The PDK used here is ASAP7 with modified .lib files: the timing, capacitance and power values were changed, while the .lef, .gds and wire RC files are unchanged. All results below are for the modified .lib, and differ from what the original PDK gives.

===== src/rtl/ice_bus_arb.sv =====
// Round-robin arbiter bridging host and monitor ports onto the ICE register bus.
// Optional macro ICEARB_USRPROT_EN blocks user-mode monitor writes to 0880_4000h.
module ice_bus_arb #(
    parameter int unsigned WR_LOW_CYC  = 2,
    parameter int unsigned RD_WAIT_CYC = 2
) (
    input  logic        ICECK,
    input  logic        ICERES,
    input  logic        HREQ,
    input  logic        HWR,
    input  logic [31:0] HADR,
    input  logic [31:0] HWDT,
    output logic        HACK,
    output logic [31:0] HRDT,
    output logic        HERR,
    input  logic        MREQ,
    input  logic        MWR,
    input  logic [31:0] MADR,
    input  logic [31:0] MWDT,
    output logic        MACK,
    output logic [31:0] MRDT,
    output logic        MERR,
    input  logic        SVMODUSER,
    output logic [31:0] ICEIFA,
    output logic [31:0] ICEDI,
    input  logic [31:0] ICEDO,
    output logic        ICEWR
);

    localparam int unsigned DW = 32;
    localparam int unsigned CW = 4;
    localparam logic [DW-1:0] ADR_MASK = 32'hFFFF_FFFC;
    localparam logic [DW-1:0] PROT_ADR = 32'h0880_4000;
    localparam logic [CW-1:0] WR_LOAD  = CW'(WR_LOW_CYC - 1);
    localparam logic [CW-1:0] RD_LOAD  = CW'(RD_WAIT_CYC - 1);
`ifdef ICEARB_USRPROT_EN
    localparam bit PROT_EN = 1'b1;
`else
    localparam bit PROT_EN = 1'b0;
`endif

    typedef enum logic [2:0] {IDLE, SETUP, STROBE, READ, HOLD} state_t;

    state_t          state, state_nxt;
    logic [CW-1:0]   cnt, cnt_nxt;
    logic            gnt_mon, gnt_mon_nxt;
    logic            last_mon, last_mon_nxt;
    logic            wr_q, wr_nxt;
    logic            blk_q, blk_nxt;
    logic [DW-1:0]   adr_q, adr_nxt;
    logic [DW-1:0]   wdt_q, wdt_nxt;
    logic            hack_nxt, mack_nxt, merr_nxt, icewr_nxt;
    logic [DW-1:0]   hrdt_nxt, mrdt_nxt, iceifa_nxt, icedi_nxt;
    logic            sel;

    assign HERR = 1'b0;

    // Next-state, transaction latch and registered-output next values
    always_comb begin
        state_nxt    = state;
        cnt_nxt      = cnt;
        gnt_mon_nxt  = gnt_mon;
        last_mon_nxt = last_mon;
        wr_nxt       = wr_q;
        blk_nxt      = blk_q;
        adr_nxt      = adr_q;
        wdt_nxt      = wdt_q;
        hack_nxt     = 1'b0;
        mack_nxt     = 1'b0;
        merr_nxt     = 1'b0;
        hrdt_nxt     = HRDT;
        mrdt_nxt     = MRDT;
        sel          = 1'b0;

        case (state)
            IDLE: begin
                if (HREQ || MREQ) begin
                    sel          = (HREQ && MREQ) ? !last_mon : MREQ;
                    gnt_mon_nxt  = sel;
                    last_mon_nxt = sel;
                    wr_nxt       = sel ? MWR : HWR;
                    adr_nxt      = (sel ? MADR : HADR) & ADR_MASK;
                    wdt_nxt      = sel ? MWDT : HWDT;
                    blk_nxt      = PROT_EN && sel && MWR && SVMODUSER
                                   && ((MADR & ADR_MASK) == PROT_ADR);
                    cnt_nxt      = '0;
                    state_nxt    = SETUP;
                end
            end
            SETUP: begin
                cnt_nxt   = wr_q ? WR_LOAD : RD_LOAD;
                state_nxt = wr_q ? STROBE : READ;
            end
            STROBE: begin
                if (cnt == '0) begin
                    state_nxt = HOLD;
                end else begin
                    cnt_nxt = cnt - CW'(1);
                end
            end
            READ: begin
                if (cnt == '0) begin
                    state_nxt = HOLD;
                    if (gnt_mon) mrdt_nxt = ICEDO;
                    else         hrdt_nxt = ICEDO;
                end else begin
                    cnt_nxt = cnt - CW'(1);
                end
            end
            HOLD: begin
                cnt_nxt   = '0;
                state_nxt = IDLE;
                hack_nxt  = !gnt_mon;
                mack_nxt  = gnt_mon;
                merr_nxt  = gnt_mon && blk_q;
            end
            default: state_nxt = IDLE;
        endcase

        // Bus outputs follow the state being entered so they align with it
        iceifa_nxt = '0;
        icedi_nxt  = '0;
        icewr_nxt  = 1'b1;
        if (state_nxt != IDLE) begin
            iceifa_nxt = adr_nxt;
            icedi_nxt  = wr_nxt ? wdt_nxt : '0;
            icewr_nxt  = !((state_nxt == STROBE) && !blk_nxt);
        end
    end

    always_ff @(posedge ICECK) begin
        if (ICERES) begin
            state    <= IDLE;
            cnt      <= '0;
            gnt_mon  <= 1'b0;
            last_mon <= 1'b1;
            wr_q     <= 1'b0;
            blk_q    <= 1'b0;
            adr_q    <= '0;
            wdt_q    <= '0;
            HACK     <= 1'b0;
            MACK     <= 1'b0;
            MERR     <= 1'b0;
            HRDT     <= '0;
            MRDT     <= '0;
            ICEIFA   <= '0;
            ICEDI    <= '0;
            ICEWR    <= 1'b1;
        end else begin
            state    <= state_nxt;
            cnt      <= cnt_nxt;
            gnt_mon  <= gnt_mon_nxt;
            last_mon <= last_mon_nxt;
            wr_q     <= wr_nxt;
            blk_q    <= blk_nxt;
            adr_q    <= adr_nxt;
            wdt_q    <= wdt_nxt;
            HACK     <= hack_nxt;
            MACK     <= mack_nxt;
            MERR     <= merr_nxt;
            HRDT     <= hrdt_nxt;
            MRDT     <= mrdt_nxt;
            ICEIFA   <= iceifa_nxt;
            ICEDI    <= icedi_nxt;
            ICEWR    <= icewr_nxt;
        end
    end

endmodule


===== config.mk =====
export PLATFORM = asap7
export DESIGN_NAME = ice_bus_arb
export DESIGN_NICKNAME = d
export VERILOG_FILES = /design/src/rtl/ice_bus_arb.sv
export SDC_FILE = /design/constraint.sdc
export NUM_CORES = 1
export LEC_CHECK = 0
export ABC_AREA = 1
export BC_NLDM_LIB_FILES = /design/modified/asap7sc7p5t_AO_RVT_FF_nldm_211120.lib /design/modified/asap7sc7p5t_INVBUF_RVT_FF_nldm_220122.lib /design/modified/asap7sc7p5t_OA_RVT_FF_nldm_211120.lib /design/modified/asap7sc7p5t_SIMPLE_RVT_FF_nldm_211120.lib /design/modified/asap7sc7p5t_SEQ_RVT_FF_nldm_220123.lib
export BUFFER_PORTS_ARGS = -buffer_cell BUFx2_ASAP7_75t_R
export CAP_MARGIN = 40
export CELL_PAD_IN_SITES_DETAIL_PLACEMENT = 0
export CELL_PAD_IN_SITES_GLOBAL_PLACEMENT = 1
export CORE_ASPECT_RATIO = 0.9
export CORE_MARGIN = 2.5
export CORE_UTILIZATION = 38
export CORNER = BC
export CTS_BUF_LIST = BUFx8_ASAP7_75t_R
export CTS_CLUSTER_DIAMETER = 20
export CTS_CLUSTER_SIZE = 10
export DETAILED_ROUTE_END_ITERATION = 6
export GPL_TIMING_DRIVEN = 0
export PLACE_DENSITY = 0.9
export SYNTH_ARGS = -nofsm -noshare
export SYNTH_HDL_FRONTEND = slang
export SYNTH_SLANG_ARGS = --single-unit

===== constraint.sdc =====
# times in ps, capacitances in fF
create_clock -name ICECK -period 300 [get_ports ICECK]
set_clock_uncertainty 10 [all_clocks]
set_input_delay 15 -clock ICECK [delete_from_list [all_inputs] [get_ports ICECK]]
set_output_delay 15 -clock ICECK [all_outputs]
set_load 1 [all_outputs]

===== asap7_excerpts/config.mk =====
# From asap7/config.mk (excerpt)
# The design's config.mk overrides what is set with ?=.
export DONT_USE_CELLS          = *x1p*_ASAP7* *xp*_ASAP7*
export DONT_USE_CELLS          += SDF* ICG*
export IO_PLACER_H             ?= M4
export IO_PLACER_V             ?= M5
export PLACE_DENSITY ?= 0.60
export MIN_ROUTING_LAYER       ?= M2
export MIN_CLK_ROUTING_LAYER   ?= M4
export MAX_ROUTING_LAYER       ?= M7

===== asap7_excerpts/tech.lef =====
# From asap7/lef/asap7_tech_1x_201209.lef (excerpt)
LAYER M2
  TYPE ROUTING ;
  DIRECTION HORIZONTAL ;
  WIDTH 0.018 ;
  PITCH 0.045 0.036 ;
END M2
LAYER M3
  TYPE ROUTING ;
  DIRECTION VERTICAL ;
  PITCH 0.036 ;
  WIDTH 0.018 ;
END M3
LAYER M4
  TYPE ROUTING ;
  DIRECTION HORIZONTAL ;
  PITCH 0.048 ;
  WIDTH 0.024 ;
END M4
LAYER M5
  TYPE ROUTING ;
  DIRECTION VERTICAL ;
  PITCH 0.048 ;
  WIDTH 0.024 ;
END M5
LAYER M6
  TYPE ROUTING ;
  DIRECTION HORIZONTAL ;
  PITCH 0.064 ;
  WIDTH 0.032 ;
END M6
LAYER M7
  TYPE ROUTING ;
  DIRECTION VERTICAL ;
  PITCH 0.064 ;
  WIDTH 0.032 ;
  TYPE ROUTING ;
  DIRECTION VERTICAL ;
END M7
# From asap7/lef/asap7sc7p5t_28_R_1x_220121a.lef (excerpt)
SITE asap7sc7p5t
  CLASS CORE ;
  SIZE 0.054 BY 0.270 ;
END asap7sc7p5t

===== asap7_excerpts/setRC.tcl =====
# From asap7/setRC.tcl (excerpt)
# Resistance in kohm and capacitance in fF, per um of wire. Final timing uses extracted values instead.
set_layer_rc -layer M2 -resistance 4.62311E-02 -capacitance 1.84542E-01
set_layer_rc -layer M3 -resistance 3.63251E-02 -capacitance 1.53955E-01
set_layer_rc -layer M4 -resistance 2.03083E-02 -capacitance 1.89434E-01
set_layer_rc -layer M5 -resistance 1.93005E-02 -capacitance 1.71593E-01
set_layer_rc -layer M6 -resistance 1.18619E-02 -capacitance 1.76146E-01
set_layer_rc -layer M7 -resistance 1.25311E-02 -capacitance 1.47030E-01
set_wire_rc -signal -resistance 3.23151E-02 -capacitance 1.73323E-01
set_wire_rc -clock -resistance 5.13971E-02 -capacitance 1.44549E-01

===== asap7_excerpts/modified/cells.lib =====
/* modified .lib (not the original values) */
/* Excerpt of the modified library that the flow read. Cells: for some kinds of gate, the type with
   the most instances after synthesis of the first run. It also covers part of the worst setup path
   after layout of the first run. Some of that path's arcs have their delay table, with only the
   index points near the path's slews and loads. Where several tables fit an arc's edges, the
   slowest sets its delay; tables that set no delay on this path are left out. The other tables are
   samples, cut to their first index points. Units and nominal conditions, the same in each file,
   are given once. Other cells, attributes and tables are omitted. */
/* /design/modified/asap7sc7p5t_AO_RVT_FF_nldm_211120.lib (modified) */
library (asap7sc7p5t_AO_RVT_FF_nldm_211120) {
  delay_model : table_lookup;
  capacitive_load_unit (1,ff);
  leakage_power_unit : "1pW";
  time_unit : "1ps";
  voltage_unit : "1V";
  nom_voltage : 0.77;
  lu_table_template (delay_template_7x7_x1) {
    variable_1 : input_net_transition;
    variable_2 : total_output_net_capacitance;
  }
  cell (AO21x1_ASAP7_75t_R) {
    area : 0.08748;
    leakage_power () {
      value : 190.275;
    }
    pin (Y) {
      direction : output;
      function : "(A1 * A2) + (B)";
      timing () {
        related_pin : "A1";
        timing_sense : positive_unate;
        timing_type : combinational;
        cell_rise (delay_template_7x7_x1) {
          index_1 ("5, 10");
          index_2 ("0.72, 1.44, 2.88");
          values ( \
            "20.4271, 24.1955, 30.9452", \
            "21.8816, 25.6561, 32.3969" \
          );
        }
      }
    }
    pin (A1) {
      direction : input;
      capacitance : 0.77501;
    }
    pin (A2) {
      direction : input;
      capacitance : 0.792716;
    }
    pin (B) {
      direction : input;
      capacitance : 0.793079;
    }
  }
}
/* /design/modified/asap7sc7p5t_INVBUF_RVT_FF_nldm_220122.lib (modified) */
library (asap7sc7p5t_INVBUF_RVT_FF_nldm_211120) {
  lu_table_template (delay_template_7x7_x1) {
    variable_1 : input_net_transition;
    variable_2 : total_output_net_capacitance;
  }
  power_lut_template (power_template_7x7_x1) {
    variable_1 : input_transition_time;
    variable_2 : total_output_net_capacitance;
  }
  cell (BUFx2_ASAP7_75t_R) {
    area : 0.0729;
    leakage_power () {
      value : 166.999;
    }
    pin (Y) {
      direction : output;
      function : "A";
    }
    pin (A) {
      direction : input;
      capacitance : 0.750155;
    }
  }
  cell (BUFx6f_ASAP7_75t_R) {
    area : 0.1458;
    pin (Y) {
      direction : output;
      function : "A";
      timing () {
        related_pin : "A";
        timing_sense : positive_unate;
        timing_type : combinational;
        cell_rise (delay_template_7x7_x1) {
          index_1 ("10, 20, 40");
          index_2 ("5.76, 11.52, 23.04");
          values ( \
            "20.3679, 24.4738, 32.0779", \
            "23.9701, 28.0938, 35.7441", \
            "28.9349, 33.1619, 40.8095" \
          );
        }
      }
    }
    pin (A) {
      direction : input;
      capacitance : 1.73311;
    }
  }
  cell (INVx1_ASAP7_75t_R) {
    area : 0.04374;
    leakage_power () {
      value : 53.4906;
    }
    pin (Y) {
      direction : output;
      function : "!A";
      timing () {
        related_pin : "A";
        timing_sense : negative_unate;
        timing_type : combinational;
        cell_rise (delay_template_7x7_x1) {
          index_1 ("5, 10, 20");
          index_2 ("0.72, 1.44");
          values ( \
            "5.97175, 8.24243", \
            "7.67116, 10.176", \
            "10.0762, 13.4033" \
          );
        }
      }
      internal_power () {
        related_pin : "A";
        rise_power (power_template_7x7_x1) {
          index_1 ("5, 10");
          index_2 ("0.72, 1.44");
          values ( \
            "0.145186, 0.149528", \
            "0.139789, 0.142403" \
          );
        }
      }
    }
    pin (A) {
      direction : input;
      capacitance : 0.717902;
    }
  }
}
/* /design/modified/asap7sc7p5t_OA_RVT_FF_nldm_211120.lib (modified) */
library (asap7sc7p5t_OA_RVT_FF_nldm_211120) {
  lu_table_template (delay_template_7x7_x1) {
    variable_1 : input_net_transition;
    variable_2 : total_output_net_capacitance;
  }
  cell (OAI21x1_ASAP7_75t_R) {
    area : 0.11664;
    leakage_power () {
      value : 225.274;
    }
    pin (Y) {
      direction : output;
      function : "(!A1 * !A2) + (!B)";
    }
    pin (A1) {
      direction : input;
      capacitance : 1.54901;
    }
    pin (A2) {
      direction : input;
      capacitance : 1.34865;
    }
    pin (B) {
      direction : input;
      capacitance : 1.72361;
    }
  }
  cell (OAI22x1_ASAP7_75t_R) {
    area : 0.1458;
    pin (Y) {
      direction : output;
      function : "(!A1 * !A2) + (!B1 * !B2)";
      timing () {
        related_pin : "A1";
        timing_sense : negative_unate;
        timing_type : combinational;
        when : "(!A2 * B1 * !B2)";
        cell_rise (delay_template_7x7_x1) {
          index_1 ("20, 40");
          index_2 ("1.44, 2.88, 5.76");
          values ( \
            "12.0741, 16.1257, 23.4915", \
            "14.9045, 19.6254, 27.8847" \
          );
        }
      }
    }
    pin (A1) {
      direction : input;
      capacitance : 1.49705;
    }
    pin (A2) {
      direction : input;
      capacitance : 1.66899;
    }
    pin (B1) {
      direction : input;
      capacitance : 1.38049;
    }
    pin (B2) {
      direction : input;
      capacitance : 1.56157;
    }
  }
}
/* /design/modified/asap7sc7p5t_SIMPLE_RVT_FF_nldm_211120.lib (modified) */
library (asap7sc7p5t_SIMPLE_RVT_FF_nldm_250407) {
  lu_table_template (delay_template_7x7) {
    variable_1 : input_net_transition;
    variable_2 : total_output_net_capacitance;
  }
  power_lut_template (power_template_7x7) {
    variable_1 : input_transition_time;
    variable_2 : total_output_net_capacitance;
  }
  cell (AND3x1_ASAP7_75t_R) {
    area : 0.08748;
    cell_leakage_power : 79.3132;
    leakage_power () {
      value : 79.3132;
    }
    pin (Y) {
      direction : output;
      function : "(A * B * C)";
      timing () {
        related_pin : "A";
        timing_sense : positive_unate;
        timing_type : combinational;
        cell_rise (delay_template_7x7) {
          index_1 ("5, 10");
          index_2 ("0.72, 1.44");
          values ( \
            "20.2033, 23.4869", \
            "21.814, 25.0793" \
          );
        }
      }
    }
    pin (A) {
      direction : input;
      capacitance : 0.764387;
    }
    pin (B) {
      direction : input;
      capacitance : 0.716563;
    }
    pin (C) {
      direction : input;
      capacitance : 0.755138;
    }
  }
  cell (NAND2x1_ASAP7_75t_R) {
    area : 0.08748;
    cell_leakage_power : 105.883;
    leakage_power () {
      value : 105.883;
    }
    pin (Y) {
      direction : output;
      function : "(!A) + (!B)";
      internal_power () {
        related_pin : "B";
        rise_power (power_template_7x7) {
          index_1 ("5, 10, 20");
          index_2 ("0.72, 1.44, 2.88");
          values ( \
            "0.222733, 0.243519, 0.262538", \
            "0.203146, 0.22118, 0.242156", \
            "0.196221, 0.20701, 0.221484" \
          );
        }
      }
    }
    pin (A) {
      direction : input;
      capacitance : 1.29478;
    }
    pin (B) {
      direction : input;
      capacitance : 1.29666;
    }
  }
  cell (NAND3x2_ASAP7_75t_R) {
    area : 0.2916;
    pin (Y) {
      direction : output;
      function : "(!A) + (!B) + (!C)";
      timing () {
        related_pin : "C";
        timing_sense : negative_unate;
        timing_type : combinational;
        cell_fall (delay_template_7x7) {
          index_1 ("10, 20, 40");
          index_2 ("5.76, 11.52, 23.04");
          values ( \
            "10.9485, 16.0768, 26.2595", \
            "12.1239, 17.3727, 27.5682", \
            "13.6594, 19.3284, 29.9133" \
          );
        }
      }
    }
    pin (A) {
      direction : input;
      capacitance : 3.46932;
    }
    pin (B) {
      direction : input;
      capacitance : 3.38513;
    }
    pin (C) {
      direction : input;
      capacitance : 3.14076;
    }
  }
  cell (NOR2x1_ASAP7_75t_R) {
    area : 0.08748;
    cell_leakage_power : 64.6808;
    leakage_power () {
      value : 64.6808;
    }
    pin (Y) {
      direction : output;
      function : "(!A * !B)";
    }
    pin (A) {
      direction : input;
      capacitance : 1.04586;
    }
    pin (B) {
      direction : input;
      capacitance : 1.06002;
    }
  }
  cell (NOR2x2_ASAP7_75t_R) {
    area : 0.1458;
    pin (Y) {
      direction : output;
      function : "(!A * !B)";
      timing () {
        related_pin : "B";
        timing_sense : negative_unate;
        timing_type : combinational;
        cell_rise (delay_template_7x7) {
          index_1 ("20, 40, 80");
          index_2 ("1.44, 2.88, 5.76");
          values ( \
            "14.4417, 18.7794, 25.8024", \
            "18.162, 23.785, 32.9784", \
            "23.0256, 30.4276, 42.4609" \
          );
        }
      }
    }
    pin (A) {
      direction : input;
      capacitance : 2.02398;
    }
    pin (B) {
      direction : input;
      capacitance : 2.13752;
    }
  }
  cell (OR2x2_ASAP7_75t_R) {
    area : 0.08748;
    cell_leakage_power : 144.179;
    leakage_power () {
      value : 144.179;
    }
    pin (Y) {
      direction : output;
      function : "(A) + (B)";
      timing () {
        related_pin : "A";
        timing_sense : positive_unate;
        timing_type : combinational;
        cell_rise (delay_template_7x7) {
          index_1 ("5, 10");
          index_2 ("1.44, 2.88");
          values ( \
            "14.7122, 17.1382", \
            "16.3197, 18.7394" \
          );
        }
      }
    }
    pin (A) {
      direction : input;
      capacitance : 0.539672;
    }
    pin (B) {
      direction : input;
      capacitance : 0.537719;
    }
  }
  cell (TIELOx1_ASAP7_75t_R) {
    area : 0.04374;
    cell_leakage_power : 2.68881;
    leakage_power () {
      value : 2.68881;
    }
    pin (L) {
      direction : output;
      function : "0";
    }
  }
}
/* /design/modified/asap7sc7p5t_SEQ_RVT_FF_nldm_220123.lib (modified) */
library (asap7sc7p5t_SEQ_RVT_FF_nldm_220123) {
  lu_table_template (delay_template_7x7) {
    variable_1 : input_net_transition;
    variable_2 : total_output_net_capacitance;
  }
  power_lut_template (passive_power_template_7x1) {
    variable_1 : input_transition_time;
  }
  cell (DFFHQNx1_ASAP7_75t_R) {
    area : 0.2916;
    leakage_power () {
      value : 345.098;
    }
    pin (QN) {
      direction : output;
      function : "IQN";
      timing () {
        related_pin : "CLK";
        timing_sense : non_unate;
        timing_type : rising_edge;
        cell_rise (delay_template_7x7) {
          index_1 ("5, 10, 20");
          index_2 ("1.44, 2.88, 5.76");
          values ( \
            "54.8876, 62.9487, 76.4413", \
            "57.1566, 65.2269, 78.7498", \
            "61.013, 69.0726, 82.5674" \
          );
        }
      }
    }
    pin (CLK) {
      direction : input;
      capacitance : 0.621192;
      internal_power () {
        when : "(!D * !QN)";
        fall_power (passive_power_template_7x1) {
          index_1 ("5, 10");
          values ( \
            "0.693441, 0.687844" \
          );
        }
      }
    }
    pin (D) {
      direction : input;
      capacitance : 0.739406;
    }
    ff (IQN,IQNN) {
      clocked_on : "CLK";
      next_state : "!D";
    }
  }
}

Results with the modified .lib:
======== Yosys cells after proc, flatten, opt, wreduce, memory -nomap -nowiden ========
Index checks and enable logic that the tools add are counted.
operators by class
  $add $sub $neg .......................... 1
  $mul .................................... 0
  div/mod/pow operators ................... 0
  $lt $le $gt $ge ......................... 0
  eq/ne operators ......................... 7
  shifts and indexed selects .............. 0
  mux-type cells .......................... 19
  bitwise operators ....................... 4
  reductions and logical operators ........ 20
operators by type and width
  kind                                                  count
  two-way mux 32 bit                                    6
  case mux 4 bit (4 select lines)                       1
  equality test 3 x 2 -> 1 bit (second input constant)  3
  case mux 3 bit (3 select lines)                       1
  AND reduction 3 bit                                   3
  two-way mux 4 bit                                     2
  two-way mux 1 bit                                     7
  two-way mux 3 bit                                     2
  OR reduction 2 bit                                    3
  zero test 1 bit                                       4
  zero test 4 bit                                       1
  inequality test 2 bit (second input constant)         2
  NOT 1 bit                                             4
  nonzero test 4 bit                                    1
  subtractor 4 x 1 -> 4 bit (second input constant)     1
  equality test 3 x 1 -> 1 bit (second input constant)  1
  equality test 3 bit (second input constant)           1
  logical AND 1 bit                                     3
  zero test 3 bit                                       1
  nonzero test 3 bit                                    1
  OR reduction 3 bit                                    1
  AND reduction 2 bit                                   1
  logical OR 1 bit                                      1
word-level totals
  flip-flop bits (word level) ............. 207
  bits in latches ......................... 0
  memory bits (writable) .................. 0
  ROM bits ................................ 0
  input bits .............................. 167
  output and inout bits ................... 133
  word-level logic and storage cells ...... 67
  memories kept ........................... 0

======== Depth between registers and ports, before layout ========
Gate-level depths: netlist of the first run.
  depth after elaboration ................. 7
  depth in mapped cells ................... 11
  depth with buffers taken out ............ 10

======== Least setup slack after synthesis of the first run ========
No wires, ideal clock.
  path kind ............................... reg2reg
  start ................................... register state[1]
  end ..................................... register ICEDI[10]
  library setup time ...................... 22.5 ps
  arrival time ............................ 265.8 ps
  required time ........................... 267.5 ps
  path slack .............................. 1.7 ps
  stages on the path, launching flop included .. 9
  buffers on the path ..................... 2
  period minus slack after synthesis ...... 298.3 ps
  path through ............................ DFFHQNx1 > NAND3x2 > NOR2x2 > OR2x2 > OAI21x1 > BUFx6f > BUFx6f > NAND3x1 > INVx2
between the ends
  cells in the longest elaborated chain, start to end .. 6
  elaborated cells between the ends (all ways) .. 14
  those cells by class .................... eq/ne (3); mux (5); bitwise (2); reduce/logical (4)
ends and longest elaborated chain
  element                              line  text
  start: declaration                   44    state_t state, state_nxt;
  start signal: assignment             150   state <= state_nxt;
  equality test 3 x 2 -> 1 bit         75    case (state)
  OR reduction 2 bit (no source line)  --
  case mux 3 bit (3 select lines)      75
  nonzero test 3 bit                   124   if (state_nxt != IDLE) begin
  NOT 1 bit (no source line)           --
  OR reduction 3 bit (no source line)  --
  end signal: assignment               164   ICEDI <= icedi_nxt;
  end: declaration                     25    output logic [31:0] ICEDI,
Parallel ways exist; a longest one is shown, timed or not.
A chain may end at the register's enable or synchronous reset.

======== Final worst setup path of the first run ========
  start ................................... register state[2]
  end ..................................... register adr_q[19]
between the ends
  cells in the longest elaborated chain, start to end .. 2
ends and longest elaborated chain
  element                 line  text
  zero test 3 bit         75
  two-way mux 32 bit      75
  end signal: assignment  156   adr_q <= adr_nxt;
  end: declaration        50    logic [DW-1:0] adr_q, adr_nxt;
Every way passes these cells.

======== Cells and area after synthesis of the first run, for the excerpt's cell types ========
cells by type
  library cell                   count  area of all instances (µm²)
  INVx1                          428    18.721
  NAND2x1                        243    21.258
  DFFHQNx1                       207    60.361
  OAI21x1                        101    11.781
  NOR2x1                         67     5.861
  OR2x2                          35     3.062
  BUFx2                          33     2.406
  OAI22x1                        31     4.520
  BUFx6f                         15     2.187
  AO21x1                         3      0.262
  AND3x1                         2      0.175
  NAND3x2                        1      0.292
  NOR2x2                         1      0.146
  TIELOx1                        1      0.044
  types not in the excerpt (11)  196    22.264
  total                          1364   153.338

======== Cell delays on the worst setup path of the routed design of the first run ========
With extracted wires. A load is pins plus wire; the timer also models wire resistance, so a delay can differ from the table's value at that load.
launch
  path kind ............................... reg2reg
  launch clock arrival .................... 95.6 ps
arc by arc
  library cell  pins       edge in and out  wire delay to the input (ps)  slew at the input (ps)  load (fF)  arc delay (ps)
  DFFHQNx1      CLK to QN  rise to rise     0.0                           18.1                    1.78       62.2
  BUFx6f        A to Y     rise to rise     0.1                           28.8                    7.27       26.8
  NAND3x2       C to Y     rise to fall     1.3                           16.8                    6.57       12.2
  NOR2x2        B to Y     fall to rise     0.9                           26.0                    4.53       24.4
  BUFx6f        A to Y     rise to rise     0.6                           33.6                    8.07       28.7
  BUFx6f        A to Y     rise to rise     1.1                           18.0                    12.47      27.3
  BUFx12f       A to Y     rise to rise     2.2                           24.5                    20.76      27.5
  OAI21x1       B to Y     rise to fall     5.9                           30.4                    2.55       15.7
  OAI22x1       A1 to Y    fall to rise     0.7                           22.2                    2.84       16.3
  NAND2x1       B to Y     rise to fall     0.3                           28.3                    0.88       7.8
  INVx1         A to Y     fall to rise     0.1                           13.0                    1.08       9.7
at the end point
  arrival time ............................ 367.7 ps
  required time ........................... 372.2 ps
  path slack .............................. 4.5 ps

Results with the modified .lib:
==> metrics.md, run 1 <==
| Metric | Value |
|---|---|
| Layout cell share with drive strength beyond 1 | `51.1%` |
| Seq/Total Area, Yosys | `39.4%` |
| Syn_area_per_cell | `0.112 sq um` |
| WL M2 | `1660 um` |
| Vias per inst | `5.84` |
| Area share of the largest cell type after synthesis | `39.4%` |
| Dominant cell type by area after synthesis | `DFFHQNx1` |
| Layout area overhead | `49.8%` |
| Clock Latency Late Sink | `98 ps` |
| Clock sinks | `207` |
| Fin crit share | `98.5%` |
| Vias in the first global route | `12.4k` |
| Largest cells by area after synthesis | `DFFHQNx1, NAND2x1, INVx1` |
| M4 wire length | `657 um` |
| Combinational fraction of design power | `52.5%` |
| RSZ-0062 raised after global routing | `yes` |
| Row cnt | `69` |
| F_max | `3380 MHz` |
| Pin count of the biggest net entering global routing | `13` |
| Switch share | `42.0%` |
| Overflow after GRT | `0` |
| Mapped Nets | `1531` |
| Post-synthesis register bit count | `207` |
| CP Launch Type | `flip-flop` |
| Pwr/cell area | `21500 nW/um^2` |
| Worst Hold Slack | `-0.0471 ps` |
| CTS HTree Levels | `1` |
| Die Width | `26.2 um` |
| Outcome | `finished with violations` |
| Leakage Power | `293 nW` |
| Utilization after layout | `58.4%` |
| Overall Power | `0.00493 W` |
| CTS root buffer | `BUFx8` |
| Routed wire length per instance | `2.05 um` |
| Yosys warns | `1` |
| Max FO, Critical Path | `10` |
| Die Ht | `24.1 um` |
| Crit path kind | `reg2reg` |
| NumNets Final | `2460` |
| Clock slew at reported path FFs | `18 ps` |
| Post-route setup TNS | `0 ps` |
| Synth Flop Type | `DFFHQNx1` |
| I/O Buffers | `293` |
| WP buf/inv | `5` |
| Slowest CP cell | `DFFHQNx1` |
| Mapped Cells | `1364` |
| Initial DRC count | `280` |
| Final setup viols | `0` |
| Top delay family on crit path | `buffers and inverters` |
| Vias | `14.2k` |
| CORE AREA | `393 sq um` |
| Worst Hold Class | `in2reg` |
| Gpl congestion | `0.540` |
| Ant diodes | `0` |
| Max incr delay on CP | `62 ps` |
| Residual DRC | `0` |
| First-pass GRT wire length | `6590 um` |
| Top-count cell post-synth | `INVx1` |
| Routed wl M3 | `2300 um` |
| Post-DP HPWL | `3110 um` |
| Critical Path RT | `372 ps` |
| CTS max path bufs | `3` |
| # Max-Cap Violations | `0` |
| Detail Route Antenna Nets | `0` |
| Cells along the critical path | `BUFx6f, NAND3x2, NOR2x2, BUFx6f, BUFx6f, BUFx12f, OAI21x1, OAI22x1, NAND2x1, INVx1` |
| Synthesized cell area | `153 sq um` |
| Most frequent CP cell | `BUFx6f` |
| Largest vdd supply drop | `6.79 mV` |
| Filler Cells Inserted | `1764` |
| Post-route cell area | `230 sq um` |
| Post-synth ARST share | `0%` |
| TritonCTS Buffers | `24` |
| # IOs | `300` |
| Synth cell count leaders | `INVx1, NAND2x1, DFFHQNx1` |
| Flop pwr share | `31.0%` |
| Final hold viol count | `1` |
| Overall Global Routing Usage | `8.20%` |
| Fin. max-slew vios | `0` |
| CTS tree | `done` |
| Slew headroom | `71.0%` |
| Final WL | `4980 um` |
| Cell variety after synth | `25` |
| Critical path endpoint category | `flip-flop` |
| Initial Util | `39.0%` |
| Least-Margin Pin Slew | `92.8 ps` |
| Fin crit period | `295 ps` |
| Pint | `0.00286 W` |
| DP Area | `179 sq um` |
| DR pass1 iterations | `4` |
| CP arrival | `368 ps` |
| Psw | `0.00207 W` |
| Clock share of power | `16.4%` |
| Violated checks | `negative hold slack` |
| Total die area | `630 sq um` |
per-layer routing:
metal | GRT usage [%] | vias up | part of all wire [%]
M2 | 16.3 | 7283 | 33
M5 | 3.62 | 8 | 7.1
M3 | 15.7 | 939 | 46
M1 | - | 5735 | -
M7 | 0 | - | 0.28
M4 | 4.69 | 218 | 13
M6 | 0 | 6 | 0
repair_timing:
item | in CTS | in global routing
cloned | 0 | 4
pin swaps | 1 | 6
gates resized for setup | 12 | 36
setup buffers | 3 | 15
hold buffers | 368 | 221
endpoints found under the hold margin | 201 | 142
setup endpoints to repair | 183 | 173
state kept, by name, indices dropped and copies added (netlist names), 3 cells and up:
| name | flops |
|---|---|
| cnt | 4 |
| ICEIFA | 32 |
| MRDT | 32 |
| adr_q | 32 |
| HRDT | 32 |
| ICEDI | 32 |
| wdt_q | 32 |
| state | 3 |
power groups by stage:
stage | Sequential (W) | Clock, W | Combinational [W]
2_1_floorplan | 0.00156 | 0 | 0.00178
3_3_place_gp | 0.00156 | 0 | 0.00215
3_5_place_dp | 0.00157 | 0 | 0.00216
4_1_cts | 0.00153 | 0.000818 | 0.00232
5_1_grt | 0.00154 | 0.000854 | 0.00269
6_report | 0.00153 | 0.000811 | 0.00259
kinds of logic after synthesis:
kind of cell,count (synthesis),synth area share (%)
buffers and inverters,526,18.5
AND/OR/NAND/NOR,398,24.9
AO/OA/AOI/OAI,232,17.3
flip-flops,207,39.4
other,1,0.0285
tightest hold or removal path, stage by stage:
cell     delay [ps]
BUFx2            17
NAND2x1          11
BUFx4f           27
NOR2x1           17
AO21x1           26
NAND2x1           7
INVx1             6
cell usage in the layout (no fill, tap or decap), types with 2 or more instances in the layout:
| cell type | Yosys | layout |
|---|---|---|
| BUFx2 | 33 | 902 |
| BUFx3 | 16 | 38 |
| INVx2 | 23 | 27 |
| OAI22x1 | 31 | 31 |
| AND3x1 | 2 | 2 |
| NOR2x1 | 67 | 67 |
| OR4x1 | 2 | 2 |
| BUFx12f | 7 | 14 |
| OAI21x1 | 101 | 101 |
| NAND3x1 | 41 | 41 |
| OR3x1 | 5 | 5 |
| OR2x2 | 35 | 35 |
| NAND2x2 | 1 | 2 |
| BUFx8 | 0 | 24 |
| BUFx6f | 15 | 19 |
| INVx1 | 428 | 423 |
| BUFx4f | 2 | 3 |
| OA21x2 | 97 | 97 |
| DFFHQNx1 | 207 | 204 |
| AO21x1 | 3 | 3 |
| INVx3 | 1 | 3 |
| NAND2x1 | 243 | 242 |
| DFFHQNx2 | 0 | 3 |
final cells by class:
| class | count | area (sq um) | area share [%] |
|---|---|---|---|
| timing repair buffer | 904 | 66.5 | 29.0 |
| clock buffer | 24 | 4.20 | 1.83 |
| sequential | 207 | 60.4 | 26.3 |
| inverter | 452 | 20.2 | 8.80 |
| tie | 1 | 0.0437 | 0.0190 |
| multi-input combinational | 630 | 64.7 | 28.2 |
| buffer | 73 | 9.45 | 4.11 |
| clock inverter | 2 | 0.175 | 0.0762 |
| tap | 138 | 4.02 | 1.75 |
worst paths after layout:
kind                end  depth (start not counted)  slack [ps]       from
min             gnt_mon                          7       -0.05       MREQ
max           adr_q[19]                         10           5   state[2]
max reg2reg   adr_q[19]                         10           5   state[2]
min reg2reg  ICEIFA[13]                          3          47  adr_q[13]
per-stage QoR:
stage / setup WS, ps / hold slack (ps) / instances
global route: -2.65 / -1.22 / 2431
CTS: 0.112 / -58.7 / 2192
floorplan: 1.72 / 6.82 / 1364
global placement: -21.9 / 37.4 / 1795
finish: 4.52 / -0.0471 / 2431
detailed placement: -22.6 / 37.7 / 1795
No activity file was read; power rests on OpenSTA's default activity.
==> run 2: changes to the inputs <==
--- a/config.mk
+++ b/config.mk
@@ -20,7 +20,8 @@
 export CTS_CLUSTER_SIZE = 10
 export DETAILED_ROUTE_END_ITERATION = 6
 export GPL_TIMING_DRIVEN = 0
-export PLACE_DENSITY = 0.9
+export PLACE_DENSITY = 0.86
+export SETUP_SLACK_MARGIN = 20.0
 export SYNTH_ARGS = -nofsm -noshare
 export SYNTH_HDL_FRONTEND = slang
 export SYNTH_SLANG_ARGS = --single-unit
Results with the modified .lib:
==> run 2 against run 1 <==
Compared with the run above:
- the flow now finishes without violations
- global-route usage hardly changed
- register-to-register slack gained 5 ps
- first-iteration DRC count shrank 48%
- utilization up 0.57 points
- final area grew 0.98%
- combinational power up 11%
- non-clock buffer count down 27
- largest power group unchanged
- highest routed layer is now M5
==> metrics.md, run 2 (same netlist as run 1, synthesis figures left out) <==
| Metric | Value |
|---|---|
| Clock slew at reported path FFs | `20 ps (+2 ps)` |
| Routed wire length per instance | `2.06 um (+0.47%)` |
| Internal reg-to-reg setup slack | `10 ps (+5 ps)` |
| Fin crit share | `96.8% (-1.7 points)` |
| Largest vdd supply drop | `9.33 mV (+37%)` |
| Fin. max-slew vios | `0 (unchanged)` |
| Outcome | `complete, no violations` |
| Post-DP HPWL | `3090 um (-0.61%)` |
| Layout cell share with drive strength beyond 1 | `50.9% (-0.14 points)` |
| Gpl congestion | `0.537 (-0.54%)` |
| CP arrival | `359 ps (-9 ps)` |
| Max incr delay on CP | `63 ps (about the same)` |
| # IOs | `300 (unchanged)` |
| R2R Path Start | `state[2]` |
| Initial Util | `39.0% (unchanged)` |
| DR pass1 iterations | `4 (unchanged)` |
| Detail Route Antenna Nets | `0 (unchanged)` |
| CP Launch Type | `flip-flop` |
| Pwr/cell area | `22500 nW/um^2 (+4.8%)` |
| TritonCTS Buffers | `24 (unchanged)` |
| First-pass GRT wire length | `6610 um (+0.29%)` |
| CTS root buffer | `BUFx8` |
| Ant diodes | `0 (unchanged)` |
| Crit path kind | `reg2reg` |
| Row cnt | `69 (unchanged)` |
| Final setup viols | `0 (unchanged)` |
| Reg-to-reg endpoint | `ICEIFA[17]` |
| Utilization after layout | `59.0% (+0.57 points)` |
| Hold Path Stages | `9 (+2)` |
| Fin crit period | `290 ps (-5.16 ps)` |
| Residual DRC | `0 (unchanged)` |
| Slowest CP cell | `DFFHQNx1` |
| I/O Buffers | `293 (unchanged)` |
| Vias per inst | `5.80 (-0.63%)` |
| Setup crit start | `state[2]` |
| Vias in the first global route | `12.4k (-0.36%)` |
| Layout Cells excl Fill | `2408 (-0.95%)` |
| CTS tree | `done` |
| Overflow after GRT | `0 (unchanged)` |
| Die Ht | `24.1 um (unchanged)` |
| Inst Count DP | `1795 (unchanged)` |
| Leakage Power | `300 nW (+2.2%)` |
| Layout area overhead | `51.3%` |
| CORE AREA | `393 sq um (unchanged)` |
| # Max-Cap Violations | `0 (unchanged)` |
| Most frequent cells in the layout | `BUFx2, INVx1, NAND2x1` |
| Slew headroom | `68.4% (-2.6 points)` |
| Pin count of the biggest net entering global routing | `12 (-1)` |
| Overall Global Routing Usage | `8.22% (+0.022 points)` |
| CTS max path bufs | `3 (unchanged)` |
| Max FO, Critical Path | `10 (unchanged)` |
| Final WL | `4960 um (-0.48%)` |
| Total die area | `630 sq um (unchanged)` |
| Critical Path RT | `369 ps (-4 ps)` |
| Critical hold path startpoint | `MWDT[22]` |
| Final hold viol count | `0 (-1)` |
| Worst Hold Class | `in2reg` |
| Clock sinks | `207 (unchanged)` |
| Grt M3 use | `16.0% (+0.30 points)` |
| GR M2 Demand/Resource | `17.3% (+0.99 points)` |
| Initial DRC count | `145 (-48%)` |
| CP endpoint | `ICEIFA[17]` |
| NumNets Final | `2435 (-1.0%)` |
| Critical path endpoint category | `flip-flop` |
| Die Width | `26.2 um (unchanged)` |
| M4 Use GR | `4.13% (-0.57 points)` |
| Worst-case reg-to-reg path depth | `10 (unchanged)` |
| CTS HTree Levels | `1 (unchanged)` |
| Clock Latency Late Sink | `94 ps (-4 ps)` |
| Cells along the critical path | `BUFx6f, BUFx3, NAND2x1, OAI22x1, OAI21x1, NAND2x2, BUFx3, BUFx6f, NAND2x1, INVx1` |
| Least-Margin Pin Slew | `101 ps (+8.32 ps)` |
| F_max | `3440 MHz (+1.8%)` |
| RSZ-0062 raised after global routing | `yes` |
| Most used routing layer | `M2` |
| Vias | `14.0k (-1.6%)` |
| Overall Power | `0.00521 W (+5.8%)` |
| Commonest non-fill, non-tap cell in the layout | `BUFx2` |
run 2: cell types whose count changed in the layout (fill, tap and decap cells not counted), sizes merged:
cell   previous run  this run
NAND2           244       246
INV             454       455
BUF            1001       975
run 2: worst min path at each step:
stage                      to  slack, ps
global placement       cnt[3]         37
CTS                  wdt_q[8]        -56
global route             wr_q        0.9
detailed placement  adr_q[17]         38
floorplan              cnt[3]          7
finish              wdt_q[22]          4
run 2: power by group:
| group | leakage [nW] | internal, W | switching [W] |
|---|---|---|---|
| sequential | 77.5 | 0.00141 | 0.000117 |
| clock | 7.44 | 0.000403 | 0.000416 |
| combinational | 215 | 0.00124 | 0.00163 |
run 2: layout make-up:
| class | instances | area, sq um |
|---|---|---|
| Buffer | 74 | 10.5 |
| Tie cell | 1 | 0.0437 |
| Fill cell | 1869 | 161 |
| Clock buffer | 25 | 4.37 |
| Clock inverter | 3 | 0.160 |
| Timing Repair Buffer | 876 | 66.5 |
| Multi-Input combinational cell | 632 | 65.6 |
| Tap cell | 138 | 4.02 |
| Sequential cell | 207 | 60.4 |
| Inverter | 452 | 20.3 |
run 2: critical path: cells and delay by family, from the launching register on:
kind | cells | cell delay, ps
buffers and inverters | 5 | 115
flip-flops | 1 | 63
AND/OR/NAND/NOR | 3 | 44
AO/OA/AOI/OAI | 2 | 37
run 2: through the flow:
step	TNS, ps	setup slack (ps)	instance area, sq um	hold slack [ps]
finish	0	9.68	232	3.60
global route	0	0.741	232	0.855
CTS	0	13.0	218	-55.8
detailed placement	-658	-9.58	180	37.6
global placement	-569	-8.66	180	37.4
floorplan	0	16.9	154	6.82
run 2: per-layer routing:
layer	wire, um	vias to the layer above
M1	-	5687
M3	2320	823
M4	572	228
M7	0	-
M5	310	0
M6	0	0
M2	1750	7228
run 2: timing repair:
| action | 4_1_cts | 5_1_grt |
|---|---|---|
| gates cloned | 14 | 6 |
| setup buffers | 20 | 6 |
| hold endpoints to repair | 200 | 128 |
| pin swaps | 10 | 14 |
| setup endpoints to repair | 186 | 192 |
| resized for setup | 74 | 34 |
| hold buffers | 372 | 167 |
==> run 3: changes to the inputs <==
--- a/config.mk
+++ b/config.mk
@@ -5,7 +5,6 @@
 export SDC_FILE = /design/constraint.sdc
 export NUM_CORES = 1
 export LEC_CHECK = 0
-export ABC_AREA = 1
 export BC_NLDM_LIB_FILES = /design/modified/asap7sc7p5t_AO_RVT_FF_nldm_211120.lib /design/modified/asap7sc7p5t_INVBUF_RVT_FF_nldm_220122.lib /design/modified/asap7sc7p5t_OA_RVT_FF_nldm_211120.lib /design/modified/asap7sc7p5t_SIMPLE_RVT_FF_nldm_211120.lib /design/modified/asap7sc7p5t_SEQ_RVT_FF_nldm_220123.lib
 export BUFFER_PORTS_ARGS = -buffer_cell BUFx2_ASAP7_75t_R
 export CAP_MARGIN = 40
@@ -19,8 +18,7 @@
 export CTS_CLUSTER_DIAMETER = 20
 export CTS_CLUSTER_SIZE = 10
 export DETAILED_ROUTE_END_ITERATION = 6
-export GPL_TIMING_DRIVEN = 0
-export PLACE_DENSITY = 0.86
+export PLACE_DENSITY = 0.85
 export SETUP_SLACK_MARGIN = 20.0
 export SYNTH_ARGS = -nofsm -noshare
 export SYNTH_HDL_FRONTEND = slang
Results with the modified .lib:
==> run 3 against run 2 <==
Compared with the run above:
- non-clock buffer count down 134
- sequential power down 10%
- routed wire length down 8.5%
- cell count down 24%
- fmax down 2.0%
- total power down 32%
- hold slack better by 1.2 ps
- worst setup slack worse by 6.0 ps
- utilization down 1.1 points
- sequential share of layout area up 4.8 points
- critical endpoint is now ICEDI[10]
- highest routed layer unchanged
==> metrics.md, run 3 <==
| Metric | Value |
|---|---|
| Outcome | `complete, no violations` |
| Vias | `12.3k (-12%)` |
| Final hold viol count | `0 (unchanged)` |
| Commonest non-fill, non-tap cell in the layout | `BUFx2` |
| First-pass GRT wire length | `5880 um (-11%)` |
| Reg-to-reg endpoint | `ICEDI[10]` |
| CP arrival | `361 ps (+2 ps)` |
| Syn_area_per_cell | `0.141 sq um (+26%)` |
| Synth Flop Type | `DFFHQNx1` |
| Final setup viols | `0 (unchanged)` |
| Yosys warns | `1 (unchanged)` |
| CTS root buffer | `BUFx8` |
| Total die area | `559 sq um (-11%)` |
| Crit path kind | `reg2reg` |
| CTS max path bufs | `3 (unchanged)` |
| Setup slack at placement | `7.85 ps (+17.4 ps)` |
| TritonCTS Buffers | `24 (unchanged)` |
| GR M2 Demand/Resource | `15.4% (-1.9 points)` |
| DP Area | `155 sq um (-14%)` |
| Utilization after layout | `57.9% (-1.1 points)` |
| Cell variety after synth | `29 (+16%)` |
| Post-synth ARST share | `0% (unchanged)` |
| Gpl congestion | `0.548 (+2.0%)` |
| Slew headroom | `40.5% (-28 points)` |
| Worst Hold Slack | `4.76 ps (+1.16 ps)` |
| Final WL | `4540 um (-8.5%)` |
| Post-synthesis register bit count | `207 (unchanged)` |
| R2R Path Start | `last_mon` |
| Fin crit share | `98.8% (+2.0 points)` |
| Leakage Power | `243 nW (-19%)` |
| Vias per inst | `6.76 (+17%)` |
| Initial DRC count | `264 (+82%)` |
| Residual DRC | `0 (unchanged)` |
| CTS HTree Levels | `1 (unchanged)` |
| Layout area overhead | `48.3%` |
| Hold Path Sink | `MRDT[21]` |
| M4 Use GR | `4.09% (-0.037 points)` |
| Max FO, Critical Path | `31 (+21)` |
| Seq/Total Area, Yosys | `45.7% (+6.3 points)` |
| Max incr delay on CP | `81 ps (+19 ps)` |
| Synthesized cell area | `132 sq um (-14%)` |
| Post-route cell area | `196 sq um (-16%)` |
| Hold Path Stages | `6 (-3)` |
| Setup ws final | `3.65 ps (-6.03 ps)` |
| Post-route setup TNS | `0 ps (unchanged)` |
| Critical path endpoint category | `flip-flop` |
| Layout cell share with drive strength beyond 1 | `66.0% (+15 points)` |
| Overall Global Routing Usage | `8.17% (-0.051 points)` |
| Row cnt | `64 (-7.2%)` |
| F_max | `3370 MHz (-2.0%)` |
| Pin count of the biggest net entering global routing | `86 (+74)` |
| I/O Buffers | `293 (unchanged)` |
| Synth cell count leaders | `DFFHQNx1, INVx1, OA211x2` |
| DR pass1 iterations | `4 (unchanged)` |
| Post-DP HPWL | `2670 um (-14%)` |
| Least-Margin Pin Slew | `190 ps (+89.2 ps)` |
| # Max-Cap Violations | `0 (unchanged)` |
| # IOs | `300 (unchanged)` |
| Worst-case reg-to-reg path depth | `4 (-6)` |
| CTS tree | `done` |
| NumNets Final | `1860 (-24%)` |
| Clock sinks | `207 (unchanged)` |
| Cells along the critical path | `BUFx3, OA211x2, AO211x2, AND5x1` |
| Top delay family on crit path | `flip-flops` |
| Worst Hold Class | `in2reg` |
| CORE AREA | `339 sq um (-14%)` |
| Pwr/cell area | `18200 nW/um^2 (-19%)` |
| Area share of the largest cell type after synthesis | `45.7% (+6.3 points)` |
| CP Launch Type | `flip-flop` |
| Ant diodes | `0 (unchanged)` |
| Clock Latency Late Sink | `94 ps (about the same)` |
| Slowest CP cell | `DFFHQNx2` |
| Critical hold path startpoint | `ICEDO[21]` |
| Most frequent cells in the layout | `BUFx2, DFFHQNx1, INVx1` |
| Mapped Cells | `934 (-32%)` |
| Largest vdd supply drop | `6.09 mV (-35%)` |
| Fin. max-slew vios | `0 (unchanged)` |
| Overflow after GRT | `0 (unchanged)` |
| Critical Path RT | `365 ps (-4 ps)` |
| Filler Cells Inserted | `1456 (-22%)` |
| Internal reg-to-reg setup slack | `4 ps (-6 ps)` |
| Mapped Nets | `1101 (-28%)` |
| Detail Route Antenna Nets | `0 (unchanged)` |
| Fin crit period | `296 ps (+6.03 ps)` |
| Die Width | `24.7 um (-5.8%)` |
| Initial Util | `39.0% (about the same)` |
| WP buf/inv | `1 (-4)` |
| Routed wire length per instance | `2.49 um (+21%)` |
| Most used routing layer | `M3` |
| RSZ-0062 raised after global routing | `yes` |
| Dominant cell type by area after synthesis | `DFFHQNx1` |
| Vias in the first global route | `10.5k (-15%)` |
| Largest cells by area after synthesis | `DFFHQNx1, OA211x2, AO211x2` |
| Die Ht | `22.7 um (-5.7%)` |
| Grt M3 use | `16.6% (+0.57 points)` |
| Top-count cell post-synth | `DFFHQNx1` |
| Clock slew at reported path FFs | `19 ps (about the same)` |
run 3: layout make-up:
class | instances | area [sq um] | area share, %
Tie cell | 1 | 0.0437 | 0.0223
Timing Repair Buffer | 816 | 62.3 | 31.8
Sequential cell | 207 | 60.4 | 30.8
Clock inverter | 3 | 0.160 | 0.0818
Tap cell | 128 | 3.73 | 1.90
Clock buffer | 25 | 4.37 | 2.23
Multi-Input combinational cell | 498 | 58.6 | 29.9
Inverter | 145 | 6.40 | 3.27
run 3: worst max-delay path by stage:
stage | startpoint | endpoint | cells after the start
floorplan | state[0] | ICEDI[21] | 6
global placement | state[0] | ICEIFA[24] | 5
detailed placement | state[0] | ICEIFA[24] | 5
CTS | last_mon | ICEDI[28] | 5
global route | last_mon | ICEDI[11] | 4
finish | last_mon | ICEDI[10] | 4
run 3: report_power, final:
group / switching (W) / internal, W
logic: 0.000718 / 0.000670
clock network: 0.000410 / 0.000403
registers: 0.0000802 / 0.00129
total: 0.00121 / 0.00236
run 3: through the flow:
stage | total power [W] | instances
CTS | 0.00347 | 1617
global route | 0.00366 | 1823
finish | 0.00357 | 1823
detailed placement | 0.00257 | 1312
global placement | 0.00256 | 1312
floorplan | 0.00231 | 934
run 3: logic make-up (layout without fill, tap and decap cells):
kind of cell | Yosys count | count (layout) | synth area share (%)
other cells | 1 | 1 | 0.0331
flops | 207 | 207 | 45.7
simple gates | 290 | 291 | 20.4
compound gates | 207 | 207 | 23.8
buf+inv | 229 | 989 | 10.1
run 3: layer usage:
metal / wire length [um] / share of wire, %
M5: 387 / 8.5
M3: 2240 / 49
M4: 544 / 12
M7: 0 / 0
M6: 0 / 0
M2: 1360 / 30
run 3: worst reg2reg max path: cells and delay by family, from the launching register on:
family | cells | stage delay [ps]
AND/OR/NAND/NOR | 1 | 41
flip-flops | 1 | 81
buffers and inverters | 1 | 53
AO/OA/AOI/OAI | 2 | 92
run 3: what timing repair did:
item / CTS / global route
setup buffers: 4 / 3
hold buffers: 270 / 201
pin swaps: 3 / 4
gates resized for setup: 10 / 13
endpoints found under the setup margin: 71 / 143
hold endpoints to repair: 206 / 135
cloned: 3 / 2
